The PDK used here is IHP SG13G2 with a modified .lib file: the timing, capacitance and power values were changed, while the .lef, .gds and wire RC files are unchanged. All results below are for the modified .lib, and differ from what the original PDK gives.

===== src/rtl/stack_ctrl.sv =====
// Data-stack controller: sequences stack opcodes into memory read/write traffic and owns the stack pointer.
// Define STACK_GUARD_EN to enable overflow/underflow checking and the sticky o_ERR flags.
module stack_ctrl #(
  parameter logic [15:0] BASE  = 16'hF000,
  parameter int          DEPTH = 256
) (
  input  logic        c_CLOCK,
  input  logic        c_RESET,
  input  logic        i_VALID,
  output logic        o_READY,
  input  logic [2:0]  i_OPCODE,
  input  logic [15:0] i_VALUE,
  input  logic [15:0] i_OP1,
  input  logic [15:0] i_OP2,
  output logic [15:0] o_RADDR,
  output logic [15:0] o_WADDR,
  output logic [15:0] o_WDATA,
  output logic        o_WRITE,
  output logic [15:0] o_DEPTH,
  input  logic        i_CLRERR,
  output logic [1:0]  o_ERR
);

  localparam logic [2:0] OP_NOP  = 3'd0;
  localparam logic [2:0] OP_PUSH = 3'd1;
  localparam logic [2:0] OP_POP  = 3'd2;
  localparam logic [2:0] OP_DUP  = 3'd3;
  localparam logic [2:0] OP_SWAP = 3'd4;
  localparam logic [2:0] OP_OVER = 3'd5;
  localparam logic [2:0] OP_REPL = 3'd6;
  localparam logic [2:0] OP_RSV  = 3'd7;
  localparam logic [15:0] DEPTH_MAX = 16'(DEPTH);

  typedef enum logic [1:0] {S_IDLE, S_EXEC, S_EXEC2, S_SETTLE} state_t;

  state_t      state_p0, state_n;
  logic [2:0]  op_p0;
  logic [15:0] op1_p0;
  logic [15:0] depth_p0, depth_n;
  logic [15:0] waddr_p0, waddr_n;
  logic [15:0] wdata_p0, wdata_n;
  logic        wr_p0, wr_n;
  logic        accept, is_nop, load;
  logic [1:0]  new_err;

  assign o_READY = (state_p0 == S_IDLE);
  assign accept  = i_VALID && o_READY;
  assign is_nop  = (i_OPCODE == OP_NOP) || (i_OPCODE == OP_RSV);
  assign load    = accept && !is_nop && (new_err == 2'b00);

`ifdef STACK_GUARD_EN
  logic       udf_c, ovf_c;
  logic [1:0] err_p0;

  assign udf_c = (((i_OPCODE == OP_POP) || (i_OPCODE == OP_DUP) || (i_OPCODE == OP_REPL))
                  && (depth_p0 == 16'd0))
              || (((i_OPCODE == OP_SWAP) || (i_OPCODE == OP_OVER)) && (depth_p0 < 16'd2));
  assign ovf_c = ((i_OPCODE == OP_PUSH) || (i_OPCODE == OP_DUP) || (i_OPCODE == OP_OVER))
              && (depth_p0 == DEPTH_MAX);
  // Underflow has priority so OVER on a short stack reports underflow only
  assign new_err = !accept ? 2'b00 : udf_c ? 2'b10 : ovf_c ? 2'b01 : 2'b00;

  always_ff @(posedge c_CLOCK or posedge c_RESET) begin
    if (c_RESET) err_p0 <= 2'b00;
    else         err_p0 <= (i_CLRERR ? 2'b00 : err_p0) | new_err;
  end
  assign o_ERR = err_p0;
`else
  logic unused_clrerr;
  assign unused_clrerr = i_CLRERR;
  assign new_err       = 2'b00;
  assign o_ERR         = 2'b00;
`endif

  always_comb begin
    state_n = state_p0;
    wr_n    = 1'b0;
    waddr_n = waddr_p0;
    wdata_n = wdata_p0;
    depth_n = depth_p0;
    case (state_p0)
      S_IDLE: begin
        if (load) begin
          state_n = S_EXEC;
          case (i_OPCODE)
            OP_PUSH: begin wr_n = 1'b1; waddr_n = BASE + depth_p0; wdata_n = i_VALUE; end
            OP_DUP:  begin wr_n = 1'b1; waddr_n = BASE + depth_p0; wdata_n = i_OP1;   end
            OP_OVER: begin wr_n = 1'b1; waddr_n = BASE + depth_p0; wdata_n = i_OP2;   end
            OP_REPL: begin wr_n = 1'b1; waddr_n = BASE + depth_p0 - 16'd1; wdata_n = i_VALUE; end
            OP_SWAP: begin wr_n = 1'b1; waddr_n = BASE + depth_p0 - 16'd1; wdata_n = i_OP2;   end
            default: ;
          endcase
        end
      end
      S_EXEC: begin
        state_n = S_SETTLE;
        case (op_p0)
          OP_PUSH, OP_DUP, OP_OVER: depth_n = depth_p0 + 16'd1;
          OP_POP:                   depth_n = depth_p0 - 16'd1;
          OP_SWAP: begin
            state_n = S_EXEC2;
            wr_n    = 1'b1;
            waddr_n = BASE + depth_p0 - 16'd2;
            wdata_n = op1_p0;
          end
          default: ;
        endcase
      end
      S_EXEC2:  state_n = S_SETTLE;
      S_SETTLE: state_n = S_IDLE;
      default:  state_n = S_IDLE;
    endcase
  end

  // Accept stage -> write/commit stage
  always_ff @(posedge c_CLOCK or posedge c_RESET) begin
    if (c_RESET) begin
      state_p0 <= S_IDLE;
      op_p0    <= OP_NOP;
      depth_p0 <= 16'd0;
      waddr_p0 <= 16'd0;
      wdata_p0 <= 16'd0;
      wr_p0    <= 1'b0;
    end else begin
      state_p0 <= state_n;
      if (load) op_p0 <= i_OPCODE;
      depth_p0 <= depth_n;
      waddr_p0 <= waddr_n;
      wdata_p0 <= wdata_n;
      wr_p0    <= wr_n;
    end
  end

  always_ff @(posedge c_CLOCK) begin
    if (load) op1_p0 <= i_OP1;
  end

  assign o_WRITE = wr_p0;
  assign o_WADDR = waddr_p0;
  assign o_WDATA = wdata_p0;
  assign o_DEPTH = depth_p0;
  assign o_RADDR = BASE + depth_p0 - 16'd1;

endmodule


===== config.mk =====
export PLATFORM = ihp-sg13g2
export DESIGN_NAME = stack_ctrl
export DESIGN_NICKNAME = d
export VERILOG_FILES = /design/src/rtl/stack_ctrl.sv
export SDC_FILE = /design/constraint.sdc
export NUM_CORES = 1
export LEC_CHECK = 0
export BUFFER_PORTS_ARGS = -buffer_cell sg13g2_buf_2
export CORE_UTILIZATION = 45
export CTS_CLUSTER_DIAMETER = 150
export DETAILED_ROUTE_END_ITERATION = 8
export GPL_ROUTABILITY_DRIVEN = 0
export HOLD_SLACK_MARGIN = 0.08
export LIB_FILES = /design/modified/sg13g2_stdcell_typ_1p20V_25C.lib
export MAX_ROUTING_LAYER = Metal4
export PLACE_DENSITY = 0.7
export SETUP_SLACK_MARGIN = 0.1
export SLEW_MARGIN = 20
export SYNTH_ARGS = -nofsm -noshare
export SYNTH_HDL_FRONTEND = slang
export SYNTH_SLANG_ARGS = --single-unit

===== constraint.sdc =====
create_clock -name c_CLOCK -period 5.7 [get_ports c_CLOCK]
set_clock_uncertainty 0.15 [all_clocks]
set_input_delay 0.57 -clock c_CLOCK [delete_from_list [all_inputs] [get_ports c_CLOCK]]
set_output_delay 0.57 -clock c_CLOCK [all_outputs]
set_load 0.03 [all_outputs]

===== ihp-sg13g2_excerpts/config.mk =====
# Some lines of ihp-sg13g2/config.mk
# A value set with ?= is a default, which the design's own settings replace.
export DONT_USE_CELLS += \
sg13g2_lgcp_1 \
sg13g2_sighold \
sg13g2_slgcp_1 \
sg13g2_dfrbp_2
export IO_PLACER_V ?= Metal2
export IO_PLACER_H ?= Metal3
export CORE_MARGIN ?= 17.5
export PLACE_DENSITY ?= 0.65
export MIN_ROUTING_LAYER    ?= Metal2
export MAX_ROUTING_LAYER    ?= Metal5

===== ihp-sg13g2_excerpts/tech.lef =====
# Some lines of ihp-sg13g2/lef/sg13g2_tech.lef
LAYER Metal2
  TYPE ROUTING ;
  DIRECTION VERTICAL ;
  PITCH 0.48 ;
  WIDTH 0.20 ;
END Metal2
LAYER Metal3
  TYPE ROUTING ;
  DIRECTION HORIZONTAL ;
  PITCH 0.42 ;
  WIDTH 0.20 ;
END Metal3
LAYER Metal4
  TYPE ROUTING ;
  DIRECTION VERTICAL ;
  PITCH 0.48 ;
  WIDTH 0.20 ;
END Metal4
LAYER Metal5
  TYPE ROUTING ;
  DIRECTION HORIZONTAL ;
  PITCH 0.42 ;
  WIDTH 0.20 ;
END Metal5
# Some lines of ihp-sg13g2/lef/sg13g2_stdcell.lef
SITE CoreSite
  CLASS CORE ;
  SIZE 0.48 BY 3.78 ;
END CoreSite

===== ihp-sg13g2_excerpts/setRC.tcl =====
# Some lines of ihp-sg13g2/setRC.tcl
# Resistance in kohm and capacitance in pF, per um of wire. Final timing uses extracted values instead.
set_layer_rc -layer Metal2 -resistance 2.53519E-03 -capacitance 1.69121E-04
set_layer_rc -layer Metal3 -resistance 1.54329E-03 -capacitance 1.82832E-04
set_layer_rc -layer Metal4 -resistance 6.31424E-04 -capacitance 1.66454E-04
set_layer_rc -layer Metal5 -resistance 6.84051E-04 -capacitance 8.57431E-05
set_wire_rc -signal -resistance 2.07259E-03 -capacitance 1.73072E-04
set_wire_rc -clock -resistance 2.48603E-03 -capacitance 1.44812E-04

===== ihp-sg13g2_excerpts/modified/cells.lib =====
/* modified .lib (not the original values) */
/* An excerpt, not the whole library; the values are the modified ones that the flow read. Cells:
   for some kinds of gate, the type with the most instances after synthesis of run 1. It also covers
   part of the worst setup path after layout of run 1. Some of that path's arcs have their delay
   table, with only the index points near the path's slews and loads. The other tables are samples,
   cut to their first index points. Everything else is left out. */
/* /design/modified/sg13g2_stdcell_typ_1p20V_25C.lib (modified) */
library (sg13g2_stdcell_typ_1p20V_25C) {
  delay_model : table_lookup;
  capacitive_load_unit (1,pf);
  leakage_power_unit : "1pW";
  time_unit : "1ns";
  voltage_unit : "1V";
  nom_voltage : 1.2;
  power_lut_template (POWER_7x7ds1) {
    variable_1 : input_transition_time;
    variable_2 : total_output_net_capacitance;
  }
  lu_table_template (TIMING_DELAY_7x7ds1) {
    variable_1 : input_net_transition;
    variable_2 : total_output_net_capacitance;
  }
  power_lut_template (passive_POWER_7x1ds1) {
    variable_1 : input_transition_time;
  }
  cell (sg13g2_a21oi_1) {
    area : 9.072;
    cell_leakage_power : 307.943;
    pin (Y) {
      direction : "output";
      function : "!((A1*A2)+B1)";
      timing () {
        related_pin : "A1";
        timing_sense : negative_unate;
        timing_type : combinational;
        cell_rise (TIMING_DELAY_7x7ds1) {
          index_1 ("0.0186, 0.0966");
          index_2 ("0.001, 0.0234");
          values ( \
            "0.0886603, 0.337749", \
            "0.137304, 0.399096" \
          );
        }
      }
      internal_power () {
        related_pin : "B1";
        rise_power (POWER_7x7ds1) {
          index_1 ("0.0186, 0.0966, 0.174");
          index_2 ("0.001, 0.0234");
          values ( \
            "0.00262369, 0.00314717", \
            "0.00255414, 0.00285601", \
            "0.00273431, 0.00276645" \
          );
        }
      }
    }
    pin (A1) {
      direction : "input";
      capacitance : 0.0020796;
    }
    pin (A2) {
      direction : "input";
      capacitance : 0.00210415;
    }
    pin (B1) {
      direction : "input";
      capacitance : 0.00198602;
    }
  }
  cell (sg13g2_and2_1) {
    area : 9.072;
    cell_leakage_power : 180.269;
    pin (X) {
      direction : "output";
      function : "(A*B)";
      timing () {
        related_pin : "A";
        timing_sense : positive_unate;
        timing_type : combinational;
        cell_rise (TIMING_DELAY_7x7ds1) {
          index_1 ("0.0186, 0.0966, 0.174");
          index_2 ("0.001, 0.0234, 0.039");
          values ( \
            "0.0815459, 0.166151, 0.219906", \
            "0.121139, 0.206941, 0.260603", \
            "0.147122, 0.23394, 0.287879" \
          );
        }
      }
    }
    pin (A) {
      direction : "input";
      capacitance : 0.0020849;
    }
    pin (B) {
      direction : "input";
      capacitance : 0.00207962;
    }
  }
  cell (sg13g2_buf_1) {
    area : 7.2576;
    cell_leakage_power : 173.198;
    pin (X) {
      direction : "output";
      function : "A";
    }
    pin (A) {
      direction : "input";
      capacitance : 0.00187861;
    }
  }
  cell (sg13g2_buf_2) {
    area : 9.072;
    pin (X) {
      direction : "output";
      function : "A";
      timing () {
        related_pin : "A";
        timing_sense : positive_unate;
        timing_type : combinational;
        cell_fall (TIMING_DELAY_7x7ds1) {
          index_1 ("0.0186, 0.0966");
          index_2 ("0.001, 0.0468");
          values ( \
            "0.0879087, 0.176498", \
            "0.140153, 0.230615" \
          );
        }
      }
    }
    pin (A) {
      direction : "input";
      capacitance : 0.00217399;
    }
  }
  cell (sg13g2_dfrbpq_1) {
    area : 48.9888;
    cell_leakage_power : 709.617;
    pin (Q) {
      direction : "output";
      function : "IQ";
      timing () {
        related_pin : "CLK";
        timing_sense : non_unate;
        timing_type : rising_edge;
        cell_fall (TIMING_DELAY_7x7ds1) {
          index_1 ("0.0186, 0.0966");
          index_2 ("0.0234, 0.039");
          values ( \
            "0.207027, 0.241294", \
            "0.244384, 0.278787" \
          );
        }
      }
    }
    pin (CLK) {
      direction : "input";
      capacitance : 0.00235423;
      internal_power () {
        rise_power (passive_POWER_7x1ds1) {
          index_1 ("0.0186, 0.0966");
          values ( \
            "0.0082851, 0.00799537" \
          );
        }
      }
    }
    pin (D) {
      direction : "input";
      capacitance : 0.00120668;
    }
    pin (RESET_B) {
      direction : "input";
      capacitance : 0.00432366;
    }
    ff (IQ,IQN) {
      clear : "RESET_B'";
      clocked_on : "CLK";
      next_state : "D";
    }
  }
  cell (sg13g2_inv_1) {
    area : 5.4432;
    cell_leakage_power : 98.915;
    pin (Y) {
      direction : "output";
      function : "!(A)";
      timing () {
        related_pin : "A";
        timing_sense : negative_unate;
        timing_type : combinational;
        cell_rise (TIMING_DELAY_7x7ds1) {
          index_1 ("0.0186, 0.0966, 0.174");
          index_2 ("0.001, 0.0234");
          values ( \
            "0.0277623, 0.114611", \
            "0.0537751, 0.171962", \
            "0.0667701, 0.217391" \
          );
        }
      }
    }
    pin (A) {
      direction : "input";
      capacitance : 0.00223661;
    }
  }
  cell (sg13g2_mux2_1) {
    area : 18.144;
    cell_leakage_power : 477.898;
    pin (X) {
      direction : "output";
      function : "(!S*A0)+(S*A1)";
      timing () {
        related_pin : "A0";
        timing_sense : positive_unate;
        timing_type : combinational;
        cell_rise (TIMING_DELAY_7x7ds1) {
          index_1 ("0.0186, 0.0966, 0.174");
          index_2 ("0.001, 0.0234, 0.039");
          values ( \
            "0.132196, 0.250364, 0.32464", \
            "0.191621, 0.310345, 0.384783", \
            "0.232058, 0.352277, 0.426955" \
          );
        }
      }
      internal_power () {
        related_pin : "S";
        rise_power (POWER_7x7ds1) {
          index_1 ("0.0186, 0.0966");
          index_2 ("0.001, 0.0234");
          values ( \
            "0.00807833, 0.00841706", \
            "0.00799703, 0.00831859" \
          );
        }
      }
    }
    pin (A0) {
      direction : "input";
      capacitance : 0.00216883;
    }
    pin (A1) {
      direction : "input";
      capacitance : 0.00225;
    }
    pin (S) {
      direction : "input";
      capacitance : 0.00393924;
    }
  }
  cell (sg13g2_nand2_1) {
    area : 7.2576;
    cell_leakage_power : 207.176;
    pin (Y) {
      direction : "output";
      function : "!(A*B)";
      timing () {
        related_pin : "A";
        timing_sense : negative_unate;
        timing_type : combinational;
        cell_fall (TIMING_DELAY_7x7ds1) {
          index_1 ("0.0966, 0.174, 0.3294");
          index_2 ("0.001, 0.0234");
          values ( \
            "0.0629881, 0.197063", \
            "0.0782695, 0.239426", \
            "0.0991675, 0.306014" \
          );
        }
      }
    }
    pin (A) {
      direction : "input";
      capacitance : 0.00219331;
    }
    pin (B) {
      direction : "input";
      capacitance : 0.00226337;
    }
  }
  cell (sg13g2_nor2_1) {
    area : 7.2576;
    cell_leakage_power : 112.776;
    pin (Y) {
      direction : "output";
      function : "!(A+B)";
      timing () {
        related_pin : "B";
        timing_sense : negative_unate;
        timing_type : combinational;
        cell_fall (TIMING_DELAY_7x7ds1) {
          index_1 ("0.3294, 0.6408");
          index_2 ("0.001, 0.0234, 0.039");
          values ( \
            "0.103992, 0.310394, 0.396082", \
            "0.131859, 0.423985, 0.540695" \
          );
        }
      }
    }
    pin (A) {
      direction : "input";
      capacitance : 0.0026758;
    }
    pin (B) {
      direction : "input";
      capacitance : 0.00256877;
    }
  }
  cell (sg13g2_o21ai_1) {
    area : 9.072;
    cell_leakage_power : 292.538;
    pin (Y) {
      direction : "output";
      function : "!((A1+A2)*B1)";
      timing () {
        related_pin : "A2";
        timing_sense : negative_unate;
        timing_type : combinational;
        cell_rise (TIMING_DELAY_7x7ds1) {
          index_1 ("0.174, 0.3294");
          index_2 ("0.001, 0.0234, 0.039");
          values ( \
            "0.188863, 0.499023, 0.687225", \
            "0.240687, 0.611596, 0.810889" \
          );
        }
      }
    }
    pin (A1) {
      direction : "input";
      capacitance : 0.00337155;
    }
    pin (A2) {
      direction : "input";
      capacitance : 0.0033406;
    }
    pin (B1) {
      direction : "input";
      capacitance : 0.00320963;
    }
  }
  cell (sg13g2_or3_1) {
    area : 12.7008;
    cell_leakage_power : 259.696;
    pin (X) {
      direction : "output";
      function : "(A+B+C)";
    }
    pin (A) {
      direction : "input";
      capacitance : 0.00236075;
    }
    pin (B) {
      direction : "input";
      capacitance : 0.00230014;
    }
    pin (C) {
      direction : "input";
      capacitance : 0.0021868;
    }
  }
  cell (sg13g2_or4_1) {
    area : 14.5152;
    pin (X) {
      direction : "output";
      function : "(A+B+C+D)";
      timing () {
        related_pin : "A";
        timing_sense : positive_unate;
        timing_type : combinational;
        cell_fall (TIMING_DELAY_7x7ds1) {
          index_1 ("0.0186, 0.0966");
          index_2 ("0.0234, 0.039");
          values ( \
            "0.453665, 0.521829", \
            "0.497097, 0.566455" \
          );
        }
      }
    }
    pin (A) {
      direction : "input";
      capacitance : 0.00235494;
    }
    pin (B) {
      direction : "input";
      capacitance : 0.00227241;
    }
    pin (C) {
      direction : "input";
      capacitance : 0.00224259;
    }
    pin (D) {
      direction : "input";
      capacitance : 0.00216788;
    }
  }
  cell (sg13g2_tiehi) {
    area : 7.2576;
    cell_leakage_power : 81.8732;
    pin (L_HI) {
      direction : "output";
      function : "1";
    }
  }
  cell (sg13g2_xnor2_1) {
    area : 14.5152;
    cell_leakage_power : 403.168;
    pin (Y) {
      direction : "output";
      function : "!(A^B)";
      timing () {
        related_pin : "A";
        timing_sense : non_unate;
        timing_type : combinational;
        cell_rise (TIMING_DELAY_7x7ds1) {
          index_1 ("0.0186, 0.0966");
          index_2 ("0.001, 0.0234");
          values ( \
            "0.0897536, 0.307585", \
            "0.135197, 0.360662" \
          );
        }
      }
    }
    pin (A) {
      direction : "input";
      capacitance : 0.00528448;
    }
    pin (B) {
      direction : "input";
      capacitance : 0.00478301;
    }
  }
}

The following results are with the modified .lib, not the original.
* Use of the excerpt's cells after synthesis of run 1
** Cells by type
- dfrbpq_1 :: number 70, area of all instances 3429.2 µm²
- nor2_1 :: number 53, area of all instances 384.7 µm²
- a21oi_1 :: number 50, area of all instances 453.6 µm²
- buf_1 :: number 47, area of all instances 341.1 µm²
- mux2_1 :: number 41, area of all instances 743.9 µm²
- o21ai_1 :: number 36, area of all instances 326.6 µm²
- and2_1 :: number 35, area of all instances 317.5 µm²
- xnor2_1 :: number 23, area of all instances 333.8 µm²
- nand2_1 :: number 14, area of all instances 101.6 µm²
- inv_1 :: number 9, area of all instances 49.0 µm²
- buf_2 :: number 5, area of all instances 45.4 µm²
- or3_1 :: number 4, area of all instances 50.8 µm²
- or4_1 :: number 3, area of all instances 43.5 µm²
- tiehi :: number 1, area of all instances 7.3 µm²
- types not in the excerpt (19) :: number 101, area of all instances 1169.0 µm²
- total :: number 492, area of all instances 7797.0 µm²

* Worst setup path after layout of run 1, arc by arc
Extracted parasitics: loads include the wires, and delays are computed at the effective capacitance, not at the whole load.
** Start of the path
- Path type :: flip-flop to output port
- Clock arrival at the launching flip-flop :: 0.4672 ns
** Arcs
- dfrbpq_1 :: pins CLK -> Q, edges rise -> fall, wire delay to the input 0.0000 ns, input transition 0.0493 ns, fanout 6, load capacitance 0.0274 pF, arc delay 0.2303 ns, output arrival 0.6975 ns
- or4_1 :: pins A -> X, edges fall -> fall, wire delay to the input 0.0001 ns, input transition 0.0886 ns, fanout 7, load capacitance 0.0313 pF, arc delay 0.5277 ns, output arrival 1.2253 ns
- nor4_2 :: pins B -> Y, edges fall -> rise, wire delay to the input 0.0003 ns, input transition 0.2110 ns, fanout 6, load capacitance 0.0324 pF, arc delay 0.5267 ns, output arrival 1.7523 ns
- nor2_1 :: pins B -> Y, edges rise -> fall, wire delay to the input 0.0005 ns, input transition 0.4891 ns, fanout 2, load capacitance 0.0128 pF, arc delay 0.2502 ns, output arrival 2.0030 ns
- o21ai_1 :: pins A2 -> Y, edges fall -> rise, wire delay to the input 0.0002 ns, input transition 0.1959 ns, fanout 1, load capacitance 0.0029 pF, arc delay 0.2226 ns, output arrival 2.2258 ns
- nand2_1 :: pins A -> Y, edges rise -> fall, wire delay to the input 0.0000 ns, input transition 0.1616 ns, fanout 1, load capacitance 0.0036 pF, arc delay 0.0939 ns, output arrival 2.3198 ns
- buf_2 :: pins A -> X, edges fall -> fall, wire delay to the input 0.0000 ns, input transition 0.0740 ns, fanout 1, load capacitance 0.0332 pF, arc delay 0.1880 ns, output arrival 2.5078 ns
** At the end point
- Arrival :: 2.5081 ns
- Required time :: 4.9800 ns
- Path slack :: 2.4719 ns

The following results are with the modified .lib, not the original.
==> results.md, run 1 <==
* Status: finished with violations
* Violated checks: max-fanout violations
* Num ports at 123
* First-pass GRT wire length at 26.41 mm
* Hold-fix buffers at CTS at 0
* Crit path launch type: flip-flop
* Routed wire length per instance at 25.93 um
* Place WS at 2744 ps
* Setup Fix Bufs, Post-CTS at 0
* Flip-flop and latch count after synthesis at 70
* Peak supply drop at 0.002256 V
* Max Clock Freq at 309.8 MHz
* Grt total ovfl at 0
* Nets at 697
* Synth Flop Type: dfrbpq_1
* Leakage at 768.2 nW
* Drt total wl at 16.86 mm
* Core outline area at 16840 um^2
* Share of cells above drive strength 1 at 21.54%
* Tmin final at 3228 ps
* Starting DRT DRC Count at 242
* Initial antenna violation count at 0
* Die H at 166.6 um
* Layout Cells excl Fill at 650
* Slowest cell on the critical path: or4_1
* Final Hold Viols at 0
* Final setup vio count at 0
* Die X at 166.6 um
* Hold/Removal Path Class: flip-flop to flip-flop
* R2r worst-path depth at 6
* Area growth from synthesis to layout at 19.96%
* Die Footprint at 27770 um^2
* Tap cells at 0
* CTS buffer count at 17
* Min-Delay Endpoint: o_WADDR[7]
* Tightest Pin Transition at 581.1 ps
* Reg clk slew, reported paths at 50 ps
* Vias per Instance at 5.948
* Clock sink total at 70
* PwrDens at 215.3 nW/um^2
* Final Cycle Share at 56.63%
* DRT Pass-1 Iters at 4
* Vias at 3866
* Reg-to-Reg Start: o_DEPTH[3]
* Synth cell types at 33
* Reg-to-reg endpoint: o_WADDR[14]
* Crit-path cells: or4_1 > nor4_2 > nor2_1 > o21ai_1 > nand2_1 > buf_2
* Antenna Nets Post-Route at 0
* Hold slack at 216.5 ps
* Most frequent cell after synthesis: dfrbpq_1
* Synth area leaders: dfrbpq_1 44%, mux2_1 9.5%, a21oi_1 5.8%
* # port buffers at 119
* Setup repair after global routing missed its margin: false
* R2R setup slack at 2890 ps
* CP arrival at 2510 ps
* Max-fanout violation count at 1
* Max transition margin at 76.82%
* Setup TNS at 0 ps
* Post-synth top cells: 70 x dfrbpq_1, 53 x nor2_1, 50 x a21oi_1, 47 x buf_1, 41 x mux2_1
* Top cell type's share of synthesized area at 43.98%
* Row cnt at 34
* Part of the Yosys area used for sequential elements at 43.98%
* DP Wirelength at 13.56 mm
* Largest net degree at the start of global routing at 17
* Post-Synthesis Cell Area at 7798 um^2
* Initial core utilization at 46.30%
* Critical path class: flip-flop to output pin
* CP required at 4980 ps
* CP endpoint kind: output pin
* Final worst setup slack at 2472 ps
* DP Cell Count at 623
* Slew Limit Fails at 0
* PostCTS Resize Cnt at 0
* CP peak stage delay at 530 ps
* Htree depth at 4
* Worst-path fanout max at 7
* Hold Path Stages at 2
* Syn Area/Cell at 15.85 um^2
* Post-synthesis cell count at 492
* CTS tree: built
* Total GRT Usage at 11.50%
* Hold_sp: o_WADDR[7]
* Residual DRC at 0
* Clk Tree Root Cell: buf_4
* Ys Warns at 1
* Max Cap Violations at 0
* CTS Buffer Depth at 2
* Clock Latency Late Sink at 470 ps
* Antenna diodes at 0
* Number of global-route vias before repair at 4016
* Cell taking the most area after synthesis: dfrbpq_1
==> cells by family (layout without fill, tap and decap cells) <==
family | after synthesis | after routing | share of synthesized area [%]
XOR/XNOR | 38 | 38 | 7.074
AO/OA/AOI/OAI | 125 | 125 | 15.64
buffers and inverters | 65 | 207 | 6.562
AND/OR/NAND/NOR | 151 | 151 | 17.01
multiplexers | 41 | 41 | 9.541
other | 2 | 18 | 0.1862
flip-flops | 70 | 70 | 43.98
==> flip-flops by register name (all words and copies together) (netlist names) <==
| name | cells |
|---|---|
| op1_p0 | 16 |
| state_p0 | 2 |
| op_p0 | 3 |
| o_WDATA | 16 |
| o_WRITE | 1 |
| o_WADDR | 16 |
| o_DEPTH | 16 |
==> report_power, final <==
group          switching (mW)  internal (mW)  total, mW
Clock                   0.119          0.153      0.273
Sequential              0.108          0.736      0.844
Combinational           0.563          0.333      0.897
Total                   0.791           1.22       2.01
==> per-layer routing <==
layer | GRT usage [%] | wire [um]
Metal2 | 21.39 | 9063
Metal3 | 12.67 | 7351
Metal5 | - | 0
Metal4 | 0.06548 | 440
==> critical path: cells and delay by family, from the launching register on <==
kind | cells | cell delay (ps)
compound gates | 1 | 220
flops | 1 | 230
buf+inv | 1 | 190
simple gates | 4 | 1400
==> placed cells by master (no fill, tap or decap), types with 23 or more instances in the layout <==
cell and count:
buf_2 119, dfrbpq_1 70, nor2_1 53, buf_1 52, a21oi_1 50, mux2_1 41
o21ai_1 36, and2_1 35, a22oi_1 34, xnor2_1 23
==> metrics by stage <==
| stage | area (um^2) | utilization [%] | power (mW) |
|---|---|---|---|
| 2_1_floorplan | 7914 | - | 1.480 |
| 3_3_place_gp | 8909 | 52.90 | 1.734 |
| 3_5_place_dp | 8909 | 52.90 | 1.757 |
| 4_1_cts | 9355 | 55.55 | 2.033 |
| 5_1_grt | 9355 | 55.55 | 2.156 |
| 6_report | 9355 | 55.55 | 2.014 |
==> worst max path at each step <==
stage,start,end,slack [ps],cells past startpoint
6_report,o_DEPTH[3],o_RADDR[14],2470,6
5_1_grt,o_DEPTH[3],o_RADDR[15],2210,5
4_1_cts,o_DEPTH[3],o_RADDR[15],2480,5
3_5_place_dp,i_OPCODE[1],o_WADDR[12],2740,7
3_3_place_gp,i_OPCODE[1],o_WADDR[12],2780,7
2_1_floorplan,o_DEPTH[4],o_RADDR[15],3100,6
==> final cells by class <==
type	instances	area (um^2)
Fill cell	959	7486
Multi-Input combinational cell	355	3843
Sequential cell	70	3429
Timing Repair Buffer	171	1457
Clock buffer	17	391.9
Tie cell	18	130.6
Clock inverter	10	54.43
Inverter	9	48.99
No activity file was read; power rests on OpenSTA's default activity.
==> run 2: changes to the inputs <==
Clock period 5.7 ns to 3 ns, I/O delays scaled along.
The following results are with the modified .lib, not the original.
==> run 2 against run 1 <==
Effect of this change: the run still ends with max-fanout violations unresolved; wire length up 5.0%; clock power up 93%; register-to-register slack worse by 2500 ps; die area unchanged; hold slack about the same; power up 92%; via count up 5.9%; cell count up 4.8%; flip-flop and latch count unchanged; final area up 4.3%; count of clock-buffer cells in the layout unchanged.
==> results.md, run 2 (synthesis results as in run 1) <==
* Drt total wl at 17.69 mm (was 16.86 mm)
* Die X at 166.6 um (unchanged)
* Final setup vio count at 0 (unchanged)
* Tap cells at 0 (unchanged)
* Reg clk slew, reported paths at 50 ps (about the same)
* Die H at 166.6 um (unchanged)
* Most common cell after layout, fill and taps aside: buf_2 (unchanged)
* CTS buffer count at 17 (unchanged)
* Clock power frac at 13.6% (about the same)
* First-pass GRT wire length at 28.33 mm (was 26.41 mm)
* Crit path launch type: flip-flop (unchanged)
* Commonest non-fill, non-tap cells in the layout: 122 x buf_2, 70 x dfrbpq_1, 61 x buf_1, 53 x nor2_1, 50 x a21oi_1 (was 119 x buf_2, 70 x dfrbpq_1, 53 x nor2_1, 52 x buf_1, 50 x a21oi_1)
* DRT Pass-1 Iters at 7 (was 4)
* Peak supply drop at 0.003661 V (was 0.002256 V)
* CP arrival at 2330 ps (was 2510 ps)
* Max Clock Freq at 359.2 MHz
* Number of fill cells at 925 (was 959)
* Total Power at 3.875 mW (was 2.014 mW)
* Max Cap Violations at 0 (unchanged)
* Switching Share at 39.49% (was 39.27%)
* Initial core utilization at 46.30% (unchanged)
* Leakage at 749.1 nW (was 768.2 nW)
* Vias at 4096 (was 3866)
* Residual DRC at 0 (unchanged)
* Antenna diodes at 0 (unchanged)
* Antenna Nets Post-Route at 0 (unchanged)
* CTS tree: built (unchanged)
* Total GRT Usage at 12.29% (was 11.50%)
* Row cnt at 34 (unchanged)
* Nets at 728 (was 697)
* Worst-path fanout max at 6 (was 7)
* DP Cell Count at 630 (was 623)
* Max-fanout violation count at 1 (unchanged)
* # port buffers at 119 (unchanged)
* Setup repair after global routing missed its margin: true (was false)
* Place WS at 416.4 ps (was 2744 ps)
* CP endpoint kind: output pin (unchanged)
* Clk Tree Root Cell: buf_4 (unchanged)
* Share of cells above drive strength 1 at 21.00% (was 21.54%)
* Max transition margin at 75.28% (was 76.82%)
* Vias per Instance at 6.015 (was 5.948)
* Final worst setup slack at 216.0 ps (was 2472 ps)
* Area growth from synthesis to layout at 25.13% (was 19.96%)
* Initial antenna violation count at 0 (unchanged)
* Hold/Removal Path Class: flip-flop to flip-flop (unchanged)
* Starting DRT DRC Count at 282 (was 242)
* Internal power at 2.344 mW (was 1.222 mW)
* Die Footprint at 27770 um^2 (unchanged)
* Critical path class: flip-flop to output pin (unchanged)
* Hold Path Stages at 2 (unchanged)
* Final Hold Viols at 0 (unchanged)
* Violated checks: max-fanout violations (unchanged)
* Clock Latency Late Sink at 480 ps (was 470 ps)
* Final Cycle Share at 92.80%
* Num ports at 123 (unchanged)
* Status: finished with violations (unchanged)
* DP Wirelength at 13.99 mm (was 13.56 mm)
* R2r worst-path depth at 5 (was 6)
* Net switching power at 1.530 mW (was 0.7908 mW)
* Routed wire length per instance at 25.98 um (was 25.93 um)
* Core outline area at 16840 um^2 (unchanged)
* Tmin final at 2784 ps
* PwrDens at 397.1 nW/um^2 (was 215.3 nW/um^2)
* Htree depth at 4 (unchanged)
* Number of global-route vias before repair at 4211 (was 4016)
* Combinational fraction of design power at 45.0% (was 44.5%)
* Clock sink total at 70 (unchanged)
* Layout Cells excl Fill at 681 (was 650)
* R2R setup slack at 380 ps (was 2890 ps)
* Tightest Pin Transition at 619.8 ps (was 581.1 ps)
* Grt total ovfl at 0 (unchanged)
* Setup TNS at 0 ps (unchanged)
* CTS Buffer Depth at 2 (unchanged)
* Slew Limit Fails at 0 (unchanged)
* Reg power frac at 41.4% (was 41.9%)
* CP required at 2550 ps (was 4980 ps)
* Largest net degree at the start of global routing at 17 (unchanged)
run 2: changes by cell type in the layout (fill, tap and decap cells not counted), sizes merged:
cell | previous run | this run
buf | 188 | 200
dlygate4sd3 | 0 | 19
run 2: metrics by stage:
step                      hold WS (ps)  cell area [um^2]  utilization (%)
after global placement           191.8              8963            53.22
after detailed placement         201.2              8963            53.22
after CTS                        206.9              9734            57.80
after global routing             236.1              9758            57.94
final                            216.6              9758            57.94
after floorplan                  162.7              7914                -
run 2: layout make-up:
cell class | count | area (um^2) | share of cell area [%]
Inverter | 9 | 48.99 | 0.5020
Sequential cell | 70 | 3429 | 35.14
Multi-Input combinational cell | 355 | 3843 | 39.38
Clock inverter | 10 | 54.43 | 0.5578
Clock buffer | 17 | 391.9 | 4.016
Timing Repair Buffer | 202 | 1860 | 19.06
Tie cell | 18 | 130.6 | 1.339
run 2: worst paths after layout:
check,startpoint,to
worst max-delay path,o_DEPTH[3],o_RADDR[15]
worst min-delay path,o_WADDR[10],o_WADDR[10]
worst max register to register,state_p0[0],o_WADDR[13]
worst min register to register,o_WADDR[10],o_WADDR[10]
max in group asynchronous,c_RESET,o_WDATA[10]
min in group asynchronous,c_RESET,o_DEPTH[14]
run 2: timing repair:
| item | in CTS | in global routing |
|---|---|---|
| endpoints found under the setup margin | 1 | 5 |
| gates resized for setup | 0 | 1 |
| setup buffers | 2 | 3 |
| hold endpoints to repair | 22 | 0 |
| hold buffers | 19 | 0 |
| gates cloned | 0 | 0 |
| pin swaps | 1 | 2 |
run 2: critical path, cell delays in order (launching register included):
cell	delay, ps
dfrbpq_1	220
or4_1	500
nor4_2	280
buf_2	220
o21ai_1	200
xnor2_1	230
buf_2	200
run 2: power groups by stage:
stage	Combinational [mW]	Clock, mW	Sequential (mW)
finish	1.74	0.528	1.60
global route	1.93	0.583	1.65
CTS	1.76	0.540	1.61
detailed placement	1.73	0	1.62
global placement	1.70	0	1.60
floorplan	1.03	0	1.79
run 2: per-layer routing:
layer,global-route usage [%],vias to the layer above,wire (um)
Metal1,-,2093,-
Metal2,23.78,1857,9640
Metal3,12.80,146,7424
Metal4,0.09822,0,629
Metal5,-,-,0
==> run 3: changes to the inputs <==
Settings changed: BUFFER_PORTS_ARGS -buffer_cell sg13g2_buf_2 to unset, DONT_BUFFER_PORTS set to 1, PLACE_DENSITY 0.7 to unset, REMOVE_ABC_BUFFERS set to 1.
The following results are with the modified .lib, not the original.
==> run 3 against run 2 <==
Effect of this change: the run still ends with max-fanout violations unresolved; fmax increased by 1.1%; power decreased by 5.3%; final area decreased by 11%; setup slack improved by 30 ps; clock power increased by 0.8%; hold slack got worse by 130 ps; sequential power increased by 17%; combinational power decreased by 27%; die area unchanged; wire length decreased by 1.4%; critical path depth unchanged.
==> results.md, run 3 (synthesis results as in run 1) <==
* Status: finished with violations (unchanged)
* Violated checks: max-fanout violations (unchanged)
* Setup repair after global routing missed its margin: true (unchanged)
* Max-fanout violation count at 1 (unchanged)
* Core outline area at 16840 um^2 (unchanged)
* CP required at 2550 ps (about the same)
* Max transition margin at 77.10% (was 75.28%)
* Residual DRC at 0 (unchanged)
* Htree depth at 4 (unchanged)
* Final Hold Viols at 0 (unchanged)
* Final instance area at 8698 um^2 (was 9758 um^2)
* Grt total ovfl at 0 (unchanged)
* DRT Pass-1 Iters at 4 (was 7)
* Combinational fraction of design power at 34.6% (was 45.0%)
* Worst-path fanout max at 5 (was 6)
* Net switching power at 1.470 mW (was 1.530 mW)
* R2R setup slack at 440 ps (was 380 ps)
* Final setup vio count at 0 (unchanged)
* Clock power frac at 14.5% (was 13.6%)
* CTS Buffer Depth at 2 (unchanged)
* Layout Cells excl Fill at 563 (was 681)
* Vias per Instance at 6.524 (was 6.015)
* Die Footprint at 27770 um^2 (unchanged)
* Max Clock Freq at 363.1 MHz (was 359.2 MHz)
* PwrDens at 421.8 nW/um^2 (was 397.1 nW/um^2)
* DP Wirelength at 13.13 mm (was 13.99 mm)
* Clock Latency Late Sink at 470 ps (was 480 ps)
* Max Cap Violations at 0 (unchanged)
* Slew Limit Fails at 0 (unchanged)
* DP Cell Count at 512 (was 630)
* CP arrival at 2300 ps (was 2330 ps)
* Switching Share at 40.06% (was 39.49%)
* Internal power at 2.198 mW (was 2.344 mW)
* Routed wire length per instance at 31.00 um (was 25.98 um)
* Total GRT Usage at 11.91% (was 12.29%)
* Number of fill cells at 972 (was 925)
* Place WS at 414.2 ps (was 416.4 ps)
* Row cnt at 34 (unchanged)
* Die X at 166.6 um (unchanged)
* Tmin final at 2754 ps (was 2784 ps)
* Num ports at 123 (unchanged)
* Antenna Nets Post-Route at 0 (unchanged)
* Critical path class: flip-flop to output pin (unchanged)
* Dpl cell area at 7891 um^2 (was 8963 um^2)
* Clock sink total at 70 (unchanged)
* First-pass GRT wire length at 27.03 mm (was 28.33 mm)
* # port buffers at 0 (was 119)
* Tap cells at 0 (unchanged)
* Starting DRT DRC Count at 209 (was 282)
* Reg area at 3435 um^2 (was 3429 um^2)
* Vias at 3673 (was 4096)
* Most common cell after layout, fill and taps aside: dfrbpq_1 (was buf_2)
* Setup TNS at 0 ps (unchanged)
* Final Cycle Share at 91.79% (was 92.80%)
* Crit path launch type: flip-flop (unchanged)
* Die H at 166.6 um (unchanged)
* Drt total wl at 17.45 mm (was 17.69 mm)
* Reg power frac at 50.9% (was 41.4%)
* Leakage at 816.7 nW (was 749.1 nW)
* Initial core utilization at 46.30% (unchanged)
* Multi-input combinational cell area at 3848 um^2 (was 3843 um^2)
* Tightest Pin Transition at 574.2 ps (was 619.8 ps)
* Share of cells above drive strength 1 at 5.151% (was 21.00%)
* Nets at 610 (was 728)
* Antenna diodes at 0 (unchanged)
* Final worst setup slack at 246.3 ps (was 216.0 ps)
* Total Power at 3.669 mW (was 3.875 mW)
* Number of global-route vias before repair at 3724 (was 4211)
* Peak supply drop at 0.004600 V (was 0.003661 V)
* Commonest non-fill, non-tap cells in the layout: 67 x dfrbpq_1, 61 x buf_1, 53 x nor2_1, 50 x a21oi_1, 41 x mux2_1 (was 122 x buf_2, 70 x dfrbpq_1, 61 x buf_1, 53 x nor2_1, 50 x a21oi_1)
* Hold/Removal Path Class: primary input to flip-flop (was flip-flop to flip-flop)
* Reg clk slew, reported paths at 50 ps (about the same)
* Area growth from synthesis to layout at 11.54% (was 25.13%)
* CTS buffer count at 17 (unchanged)
* Clk Tree Root Cell: buf_4 (unchanged)
* Largest net degree at the start of global routing at 23 (was 17)
* CTS tree: built (unchanged)
* Initial antenna violation count at 0 (unchanged)
* CP endpoint kind: output pin (unchanged)
==> run 3: changes by cell type in the layout (fill, tap and decap cells not counted), sizes merged <==
cell	previous run	this run
buf	200	82
==> run 3: worst paths after layout <==
kind,start,endpoint,cells after the start
max,o_DEPTH[3],o_RADDR[15],6
min,i_OPCODE[0],o_WDATA[15],3
max reg2reg,o_DEPTH[3],o_WADDR[14],6
min reg2reg,o_DEPTH[3],o_DEPTH[3],1
max in group asynchronous,c_RESET,o_WDATA[7],4
min in group asynchronous,c_RESET,o_WDATA[8],2
==> run 3: timing repair <==
item                       CTS  global route
setup endpoints to repair    2             6
pin swaps                    2             4
hold endpoints to repair    22             0
resized for setup            2             4
setup buffers                1             4
hold buffers                19             0
==> run 3: area by class of cell <==
cell class                 instances  share of cell area, %
tie                               18                  1.502
inverter                           9                 0.5632
timing repair buffer              84                  9.074
sequential                        70                  39.49
clock buffer                      17                  4.506
multi-input combinational        355                  44.24
clock inverter                    10                 0.6258
==> run 3: worst max-delay path, cell delays in order (launching register included) <==
cell and delay, ps:
dfrbpq_1 220, or4_1 480, nor4_2 270, buf_2 220
o21ai_1 200, xnor2_1 240, buf_2 210
==> run 3: power by group through the flow <==
stage	Clock, mW	Combinational [mW]	Sequential [mW]
after global routing	0.584	1.42	1.93
after CTS	0.542	1.27	1.89
after global placement	0	1.21	1.88
after detailed placement	0	1.24	1.89
after floorplan	0	0.881	1.87
final	0.532	1.27	1.87
==> run 3: stage by stage <==
stage          utilization [%]  hold slack [ps]
6_report                 51.65            83.76
5_1_grt                  51.65            83.61
2_1_floorplan                -            162.7
3_5_place_dp             46.85            202.8
3_3_place_gp             46.85            187.7
4_1_cts                  51.41            88.01
==> run 3: per-layer routing <==
layer	track usage (%)	wire, um	up-vias
Metal5	-	0	-
Metal4	0.1146	519	0
Metal3	12.82	7500	112
Metal2	22.51	9432	1702
Metal1	-	-	1859
